===== src/rtl/sdram_req_arbiter_if.sv =====
// sdram_req_arbiter_if: client request and controller command signals of the SDRAM request arbiter.
interface sdram_req_arbiter_if #(
    parameter int ADDR_WIDTH = 23,
    parameter int DATA_WIDTH = 32,
    parameter int FIFO_DEPTH = 4
);
    logic                          wr_en;
    logic [ADDR_WIDTH-1:0]         wr_addr;
    logic [DATA_WIDTH-1:0]         wr_data;
    logic                          wr_ready;
    logic                          rd_en;
    logic [ADDR_WIDTH-1:0]         rd_addr;
    logic                          rd_ready;
    logic                          cmd_valid;
    logic                          cmd_we;
    logic [ADDR_WIDTH-1:0]         cmd_addr;
    logic [DATA_WIDTH-1:0]         cmd_data;
    logic                          busy;
    logic [$clog2(FIFO_DEPTH):0]   fifo_level;
    modport slave (
        input  wr_en, wr_addr, wr_data, rd_en, rd_addr, busy,
        output wr_ready, rd_ready, cmd_valid, cmd_we, cmd_addr, cmd_data, fifo_level
    );
    modport master (
        output wr_en, wr_addr, wr_data, rd_en, rd_addr, busy,
        input  wr_ready, rd_ready, cmd_valid, cmd_we, cmd_addr, cmd_data, fifo_level
    );
endinterface


===== src/rtl/sdram_req_arbiter.sv =====
// sdram_req_arbiter: arbitrates client writes/reads into an in-order command FIFO for the SDRAM controller.
// Define SDRAM_ARB_READ_PRIORITY_EN for fixed read priority on contention; otherwise grants alternate.
module sdram_req_arbiter #(
    parameter int ROW_WIDTH  = 12,
    parameter int COL_WIDTH  = 9,
    parameter int BANK_WIDTH = 2,
    parameter int DATA_WIDTH = 32,
    parameter int FIFO_DEPTH = 4
) (
    input logic clk,
    input logic reset,
    sdram_req_arbiter_if.slave bus
);
    localparam int ADDR_WIDTH = BANK_WIDTH + ROW_WIDTH + COL_WIDTH;
    localparam int PW = $clog2(FIFO_DEPTH);
    localparam int LW = PW + 1;

    logic                  we_q   [FIFO_DEPTH];
    logic [ADDR_WIDTH-1:0] addr_q [FIFO_DEPTH];
    logic [DATA_WIDTH-1:0] data_q [FIFO_DEPTH];
    logic [PW-1:0]         wp_q, wp_d, rp_q, rp_d;
    logic [LW-1:0]         lvl_q, lvl_d;
    logic                  last_grant_q, last_grant_d;
    logic                  full, pick_wr, wr_fire, rd_fire, push, pop, valid;

`ifdef SDRAM_ARB_READ_PRIORITY_EN
    assign pick_wr = 1'b0;
`else
    assign pick_wr = ~last_grant_q;
`endif

    assign full    = lvl_q == LW'(FIFO_DEPTH);
    assign valid   = lvl_q != '0;
    assign wr_fire = ~reset & ~full & bus.wr_en & (~bus.rd_en | pick_wr);
    assign rd_fire = ~reset & ~full & bus.rd_en & ~wr_fire;
    assign push    = wr_fire | rd_fire;
    assign pop     = valid & ~bus.busy;

    always_comb begin
        wp_d         = push ? wp_q + PW'(1) : wp_q;
        rp_d         = pop ? rp_q + PW'(1) : rp_q;
        lvl_d        = lvl_q + LW'(push) - LW'(pop);
        last_grant_d = push ? wr_fire : last_grant_q;
    end

    always_ff @(posedge clk) begin
        if (reset) begin
            wp_q         <= '0;
            rp_q         <= '0;
            lvl_q        <= '0;
            last_grant_q <= 1'b0;
        end else begin
            wp_q         <= wp_d;
            rp_q         <= rp_d;
            lvl_q        <= lvl_d;
            last_grant_q <= last_grant_d;
        end
    end

    // Reads store zero data so the head needs no extra masking by type
    always_ff @(posedge clk) begin
        if (push) begin
            we_q[wp_q]   <= wr_fire;
            addr_q[wp_q] <= wr_fire ? bus.wr_addr : bus.rd_addr;
            data_q[wp_q] <= wr_fire ? bus.wr_data : '0;
        end
    end

    assign bus.wr_ready   = wr_fire;
    assign bus.rd_ready   = rd_fire;
    assign bus.cmd_valid  = valid;
    assign bus.cmd_we     = valid & we_q[rp_q];
    assign bus.cmd_addr   = valid ? addr_q[rp_q] : '0;
    assign bus.cmd_data   = valid ? data_q[rp_q] : '0;
    assign bus.fifo_level = lvl_q;
endmodule


===== src/flat_wrapper.sv =====
// flat-port wrapper written by rule: the top's interface ports become plain ports
module sdram_req_arbiter_flat 
#(
    parameter int ROW_WIDTH  = 12,
    parameter int COL_WIDTH  = 9,
    parameter int BANK_WIDTH = 2,
    parameter int DATA_WIDTH = 32,
    parameter int FIFO_DEPTH = 4
)
  (clk, reset, bus_wr_en, bus_wr_addr, bus_wr_data, bus_rd_en, bus_rd_addr, bus_busy, bus_wr_ready, bus_rd_ready, bus_cmd_valid, bus_cmd_we, bus_cmd_addr, bus_cmd_data, bus_fifo_level);
  sdram_req_arbiter_if #(.ADDR_WIDTH((23)), .DATA_WIDTH(DATA_WIDTH), .FIFO_DEPTH(FIFO_DEPTH)) bus_i ();
  input logic clk;
  input logic reset;
  input wire logic [$bits(bus_i.wr_en)-1:0] bus_wr_en;
  input wire logic [$bits(bus_i.wr_addr)-1:0] bus_wr_addr;
  input wire logic [$bits(bus_i.wr_data)-1:0] bus_wr_data;
  input wire logic [$bits(bus_i.rd_en)-1:0] bus_rd_en;
  input wire logic [$bits(bus_i.rd_addr)-1:0] bus_rd_addr;
  input wire logic [$bits(bus_i.busy)-1:0] bus_busy;
  output wire logic [$bits(bus_i.wr_ready)-1:0] bus_wr_ready;
  output wire logic [$bits(bus_i.rd_ready)-1:0] bus_rd_ready;
  output wire logic [$bits(bus_i.cmd_valid)-1:0] bus_cmd_valid;
  output wire logic [$bits(bus_i.cmd_we)-1:0] bus_cmd_we;
  output wire logic [$bits(bus_i.cmd_addr)-1:0] bus_cmd_addr;
  output wire logic [$bits(bus_i.cmd_data)-1:0] bus_cmd_data;
  output wire logic [$bits(bus_i.fifo_level)-1:0] bus_fifo_level;
  assign bus_i.wr_en = bus_wr_en;
  assign bus_i.wr_addr = bus_wr_addr;
  assign bus_i.wr_data = bus_wr_data;
  assign bus_i.rd_en = bus_rd_en;
  assign bus_i.rd_addr = bus_rd_addr;
  assign bus_i.busy = bus_busy;
  assign bus_wr_ready = bus_i.wr_ready;
  assign bus_rd_ready = bus_i.rd_ready;
  assign bus_cmd_valid = bus_i.cmd_valid;
  assign bus_cmd_we = bus_i.cmd_we;
  assign bus_cmd_addr = bus_i.cmd_addr;
  assign bus_cmd_data = bus_i.cmd_data;
  assign bus_fifo_level = bus_i.fifo_level;
  sdram_req_arbiter #(.ROW_WIDTH(ROW_WIDTH), .COL_WIDTH(COL_WIDTH), .BANK_WIDTH(BANK_WIDTH), .DATA_WIDTH(DATA_WIDTH), .FIFO_DEPTH(FIFO_DEPTH)) u_core (.clk(clk), .reset(reset), .bus(bus_i));
endmodule

===== config.mk =====
export PLATFORM = ihp-sg13g2
export DESIGN_NAME = sdram_req_arbiter_flat
export DESIGN_NICKNAME = d
export VERILOG_FILES = /design/src/rtl/sdram_req_arbiter_if.sv /design/src/rtl/sdram_req_arbiter.sv /design/src/flat_wrapper.sv
export SDC_FILE = /design/constraint.sdc
export NUM_CORES = 1
export LEC_CHECK = 0
export BUFFER_PORTS_ARGS = -buffer_cell sg13g2_buf_2
export CAP_MARGIN = 25
export CORE_ASPECT_RATIO = 0.9
export CORE_MARGIN = 20
export CORE_UTILIZATION = 33
export CTS_CLUSTER_DIAMETER = 60
export DETAILED_ROUTE_END_ITERATION = 8
export PLACE_DENSITY_LB_ADDON = 0.05
export SLEW_MARGIN = 20
export SYNTH_ARGS = -nofsm -noshare
export SYNTH_HDL_FRONTEND = slang
export SYNTH_SLANG_ARGS = --single-unit

===== constraint.sdc =====
create_clock -name clk -period 1.57 [get_ports clk]
set_input_delay 0.2355 -clock clk [delete_from_list [all_inputs] [get_ports clk]]
set_output_delay 0.2355 -clock clk [all_outputs]
set_load 0.02 [all_outputs]

==> run_results.csv, run 1 <==
group,metric,value,unit
sta,hold_viol_final,0,
clock_tree,clockRootBuffer,"buf_8",
route,vias,6540,
grt,first_global_vias,7791,
sta,max_slew.worst_pin.slew,0.208,ns
route,wl_metal2,20800,um
critical_path,cp-start-kind,"flop",
critical_path,required,1.33,ns
critical_path,endpoint_kind,"primary output",
route,drc_errors,0,
route,viasPerCell,5.33,
die,num_rows,62,
logic_synthesis,yosys_warnings,1,
critical_path,path_common_cell,"buf_4",
critical_path,reg2reg_depth,7,
die,die_w,304,um
grt,grt_first_pass_wirelength,58300,um
sta,drv_fanout,0,
final_layout,layout.nets,1286,
power_and_ir_drop,powerDensity,739,nW/um^2
final_layout,diodes,0,
logic_synthesis,synth_top_cells_by_area,"dfrbpq_1, mux2_1, mux4_1",
status,outcome,"completed",
critical_path,cp_num_buf_inv,3,
clock_tree,cts_buffer_depth,3,
critical_path,path_max_fanout,5,
route,wl_metal3,18200,um
min_path,hold_path.class,"in -> reg",
clock_tree,cts_max_level,3,
sta,period_needed,1.44,ns
critical_path,critical_path_class,"reg -> out",
sta,worst_slack,0.129,ns
logic_synthesis,yosysTopAreaCell,"dfrbpq_1",
route,wl_metal4,65,um
clock_tree,cts_made_buffers,46,
die,design.core.area,61800,um^2
sta,drv_slew,0,
logic_synthesis,synthCells,738,
place,pre_cts_ws,-0.0551,ns
logic_synthesis,syn_avg_cell_area,28.1,um^2
grt,grt_max_degree,9,
sta,max_slew_margin,91.7,%
clock_tree,cts_tree,"built",
critical_path,critPathMaxStageDelay,0.25,ns
place,io_buffers,144,
final_layout,drive_above_1_share,23.4,%
grt,grt_overflow,0,
logic_synthesis,ys_types,27,
clock_tree,clk_latency,0.31,ns
grt,grt_usage,6.11,%
die,io_pins,145,
final_layout,utilization,42.1,%
route,ant_nets,0,
logic_synthesis,netlist_area,20700,um^2
grt,antenna_found_initial,0,
place,globalplace.congestion,0.499,
logic_synthesis,ys_seq_area_share,55.3,%
critical_path,crit_arrival,1.21,ns
die,dieArea,84400,um^2
critical_path,cpLargestDelayFamily,"buffers and inverters",
sta,fin_worst_skew,0.00958,ns
sta,period_share,91.8,%
logic_synthesis,ys_ff_latch,234,
clock_tree,cts.sinks,234,
job,maxCapViolCount,0,
critical_path,rr_endpoint,"u_core.addr_q[1][12]",
die,nWellTaps,0,
critical_path,crit_end,"bus_cmd_data[6]",
logic_synthesis,synth_top_cell_area_share,55.3,%
sta,fmax,694,MHz
min_path,worstHoldPathCells,3,
critical_path,path_cells,"buf_4 > buf_4 > mux4_1 > nor2b_1 > buf_2",
die,dieHeight,278,um
sta,tns,0,ns
route,detail_route.first_pass.iterations,4,
power_and_ir_drop,vdd_drop_max,0.0192,V
final_layout,synthToLayoutAreaGrowth,25.5,%
power_and_ir_drop,p_leak,2420,nW
route,drt-total-wl,39100,um
die,start_util,33.5,%
sta,rsz0062_at_grt,"false",
clock_tree,clk_pin_slew_worst_paths,0.02,ns
sta,setup_viol_count_final,0,
route,routedWlPerCell,31.8,um
critical_path,critical_path.slowest_cell,"mux4_1",
route,first_iter_violations,195,
critical_path,cp.depth,5,
critical_path,worstReg2RegStart,"u_core.bus.fifo_level[0]",
critical_path,worst-r2r-setup-slack,0.17,ns
place,dpl.hpwl,29300,um
## cell usage in the layout (no fill, tap or decap), types with 2 or more instances in the layout
cell type  count
buf_8         32
nand2b_1       3
nor3_1         2
nand3_1        4
buf_4         31
inv_2          7
buf_1         28
dfrbpq_1     232
nor2b_1       59
buf_16        41
dfrbpq_2       2
a21oi_1        4
nor2_1         8
xnor2_1        3
and2_1        33
inv_4          2
tiehi        234
mux2_1       250
a221oi_1       2
o21ai_1        3
buf_2        170
mux4_1        56
inv_1         14
## what timing repair did
| item | in CTS | in global routing |
|---|---|---|
| endpoints found under the hold margin | 0 | 0 |
| gates resized for setup | 18 | 16 |
| hold buffers | 0 | 0 |
| pin swaps | 1 | 1 |
| setup buffers | 1 | 0 |
| endpoints found under the setup margin | 57 | 54 |
## stage by stage
stage                     cell area (um^2)  hold slack [ns]  instances  total power (W)
final                                26000            0.158       1227           0.0192
after global routing                 26000            0.114       1227           0.0199
after CTS                            25900            0.119       1227           0.0194
after detailed placement             23500            0.307       1154           0.0126
after global placement               23500            0.309       1154           0.0126
after floorplan                      22400            0.290        971           0.0119
## layout make-up
cell class                      instances  area, um^2
Fill cell                            3637       35800
Sequential cell                       234       11500
Multi-Input combinational cell        434        7860
Timing Repair Buffer                  244        2550
Clock buffer                           58        2260
Tie cell                              234        1700
Clock inverter                         14        99.8
Inverter                                9        49.0
## report_power, final
part | switching [W] | internal, W
clock network | 0.00208 | 0.00461
registers | 0.000379 | 0.00966
logic | 0.000908 | 0.00157
## cell families after synthesis
| logic type | count (synthesis) | share of synthesized area [%] |
|---|---|---|
| AO/OA/AOI/OAI | 11 | 0.560 |
| XOR/XNOR | 3 | 0.210 |
| buffers and inverters | 69 | 6.66 |
| flip-flops | 234 | 55.3 |
| multiplexers | 306 | 32.2 |
| other | 1 | 0.0350 |
| AND/OR/NAND/NOR | 114 | 4.99 |
## synthesized netlist by cell type
master / count
tiehi: 1
mux4_1: 56
nor2b_1: 59
nor2_1: 8
buf_16: 19
nand2b_1: 3
buf_8: 4
o21ai_1: 3
xnor2_1: 3
nand3_1: 4
nor2_2: 1
or2_1: 1
buf_2: 10
nor3_2: 1
nor4_1: 1
a21o_1: 1
and2_1: 33
a21oi_1: 4
a221oi_1: 2
mux2_1: 250
and3_1: 1
buf_1: 15
inv_1: 9
buf_4: 12
a22oi_1: 1
nor3_1: 2
dfrbpq_1: 234
## worst min path at each step
stage,endpoint,from
2_1_floorplan,u_core.last_grant_q,u_core.last_grant_q
3_3_place_gp,u_core.data_q[0][26],u_core.data_q[0][26]
3_5_place_dp,u_core.rp_q[1],u_core.rp_q[1]
4_1_cts,u_core.last_grant_q,reset
5_1_grt,u_core.last_grant_q,reset
6_report,u_core.last_grant_q,reset
## layer usage
layer | vias up | share of wire (%) | global-route usage, %
Metal1 | 3642 | - | -
Metal2 | 2886 | 53 | 14.4
Metal3 | 12 | 47 | 10.5
Metal4 | 0 | 0.17 | 0
Metal5 | - | 0 | 0
## worst register-to-register path, stage by stage, from the launching register on
cell and delay, ns:
dfrbpq_1 0.20, nor2_2 0.07, a221oi_1 0.19, buf_2 0.18
nand3_1 0.16, buf_4 0.15, buf_2 0.16, mux2_1 0.16
## flip-flops by register name, indices dropped and copies added (netlist names), named ones only
signal and flops:
u_core.rp_q 2, u_core.data_q 128, u_core.last_grant_q 1, u_core.bus.fifo_level 3
u_core.addr_q 92, u_core.we_q 4, u_core.wp_q 2
(Power assumes the default switching activity.)
==> run 2: changes to the inputs <==
==> constraint.sdc (replaced) <==
create_clock -name clk -period 1.57 [get_ports clk]
set_input_delay 0.471 -clock clk [delete_from_list [all_inputs] [get_ports clk]]
set_output_delay 0.471 -clock clk [all_outputs]
set_load 0.02 [all_outputs]
==> run 2 against run 1 <==
The run now ends with setup timing unresolved. Sequential power is essentially flat. Clock-buffer cell count is 3 higher. Register-to-register slack got worse by 0.05 ns. Wire length is 1.2% lower. Critical path depth unchanged. Power up 2.9%. Critical endpoint is now bus_cmd_data[13]. Largest cell class unchanged. Largest power group unchanged.
==> run_results.csv, run 2 (synthesized netlist as in run 1, its figures left out) <==
group,metric,value,unit
grt,grt_usage,6.02,%
route,routedWlPerCell,30.8,um
die,die_w,304,um
critical_path,endpoint_kind,"primary output",
final_layout,nFillCells,3520,
route,vias,6615,
status,violations,"setup timing",
power_and_ir_drop,p_sw_share,17.4,%
die,num_rows,62,
clock_tree,clk_pin_slew_worst_paths,0.02,ns
die,dieArea,84400,um^2
sta,worst_slack,-0.0707,ns
clock_tree,cts.sinks,234,
sta,fin_worst_skew,0.00583,ns
clock_tree,cts_made_buffers,46,
grt,grt_first_pass_wirelength,58000,um
route,first_iter_violations,156,
final_layout,top_register,"u_core.data_q",
critical_path,critical_path.slowest_cell,"mux4_1",
die,nWellTaps,0,
job,maxCapViolCount,0,
power_and_ir_drop,pwr-share-comb,14.5,%
clock_tree,cts_buffer_depth,3,
grt,first_global_vias,7784,
route,drc_errors,0,
power_and_ir_drop,seqPwrFrac,50.8,%
route,wl_metal4,67,um
clock_tree,clockRootBuffer,"buf_8",
clock_tree,clk_latency,0.30,ns
sta,rsz0062_at_grt,"true",
sta,period_needed,1.64,ns
sta,max_slew_margin,91.8,%
grt,grtUsagemetal4,0,%
grt,use_metal3,10.5,%
route,ant_nets,0,
power_and_ir_drop,internal_power,0.0163,W
critical_path,path_cells,"buf_16 > buf_16 > mux4_1 > nor2b_2 > buf_8",
final_layout,diodes,0,
route,drt-total-wl,38600,um
power_and_ir_drop,powerDensity,718,nW/um^2
power_and_ir_drop,switchingPower,0.00345,W
clock_tree,ctsHoldBuffers,0,
place,pre_cts_ws,-0.103,ns
final_layout,fin_cells,1255,
status,outcome,"finished, violations left",
final_layout,synthToLayoutAreaGrowth,32.8,%
final_layout,top_regs,"u_core.data_q x128, u_core.addr_q x92, u_core.we_q x4",
die,design.core.area,61800,um^2
sta,setup_viol_count_final,55,
place,place_area,23900,um^2
critical_path,crit_arrival,1.17,ns
critical_path,required,1.10,ns
power_and_ir_drop,power.share.clock,34.6,%
critical_path,path_common_cell,"buf_16",
place,dpl.hpwl,29100,um
grt,grt_busiest_layer,"Metal2",
place,io_buffers,144,
final_layout,drive_above_1_share,27.0,%
clock_tree,cts_tree,"built",
grt,metal2_usage,13.9,%
power_and_ir_drop,p_leak,2370,nW
die,dieHeight,278,um
critical_path,path_max_fanout,8,
sta,fmax,610,MHz
die,start_util,33.5,%
final_layout,fin_area,27500,um^2
grt,grt_max_degree,9,
route,wl_metal2,20600,um
sta,drv_fanout,0,
route,viasPerCell,5.27,
min_path,hold_path.class,"reg -> reg",
final_layout,largest_register_ffs,128,
clock_tree,cts_max_level,3,
route,wl_metal3,18000,um
grt,antenna_found_initial,0,
critical_path,cp_num_buf_inv,3,
place,globalplace.congestion,0.501,
critical_path,critPathMaxStageDelay,0.25,ns
route,detail_route.first_pass.iterations,4,
sta,hold_viol_final,0,
sta,drv_slew,0,
final_layout,layout.nets,1311,
sta,max_slew.worst_pin.slew,0.205,ns
final_layout,final_common_cell,"mux2_1",
sta,period_share,105,%
place,dp_cells,1161,
critical_path,cp-start-kind,"flop",
power_and_ir_drop,vdd_drop_max,0.0109,V
critical_path,critical_path_class,"reg -> out",
critical_path,cpLargestDelayFamily,"buffers and inverters",
die,io_pins,145,
final_layout,final_cell_mix,"mux2_1, tiehi, dfrbpq_1",
grt,grt_overflow,0,
run 2: power by group through the flow:
stage / registers [W] / logic [W] / clock network [W]
after floorplan: 0.00997 / 0.00193 / 0
after global placement: 0.0101 / 0.00250 / 0
after detailed placement: 0.0101 / 0.00251 / 0
after CTS: 0.0101 / 0.00269 / 0.00697
after global routing: 0.0101 / 0.00310 / 0.00720
final: 0.0100 / 0.00287 / 0.00685
run 2: metal layers:
| layer | vias up | share of wire (%) |
|---|---|---|
| Metal5 | - | 0.0078 |
| Metal4 | 2 | 0.17 |
| Metal3 | 10 | 47 |
| Metal2 | 2906 | 53 |
| Metal1 | 3697 | - |
run 2: final timing paths:
path                            slack (ns)                   end  cells after the start                     start
worst max register to register        0.12  u_core.data_q[0][22]                     10  u_core.bus.fifo_level[0]
worst max-delay path                 -0.07      bus_cmd_data[13]                      5                      flop
worst min register to register        0.31  u_core.data_q[0][31]                      1      u_core.data_q[0][31]
worst min-delay path                  0.31  u_core.data_q[0][31]                      1      u_core.data_q[0][31]
run 2: repair_timing:
action                                  4_1_cts  5_1_grt
endpoints found under the setup margin       59      131
resized for setup                            57       55
pin swaps                                     2        4
setup buffers                                 8       11
run 2: final cells by class:
type	count	area (um^2)	area share [%]
multi-input cells	434	7960	28.9
repair buffers	269	3910	14.2
tie cells	234	1700	6.17
inverters	9	49.0	0.178
clock buffers	61	2330	8.47
clock inverters	14	94.3	0.343
flip-flops and latches	234	11500	41.7
run 2: metrics by stage:
step / setup TNS [ns] / util (%) / total power, W / hold WS, ns
5_1_grt: -8.50 / 44.6 / 0.0205 / 0.323
2_1_floorplan: 0 / - / 0.0119 / 0.290
3_5_place_dp: -10.68 / 38.7 / 0.0126 / 0.308
4_1_cts: -5.15 / 43.4 / 0.0197 / 0.317
6_report: -2.12 / 44.6 / 0.0198 / 0.313
3_3_place_gp: -10.72 / 38.7 / 0.0126 / 0.308
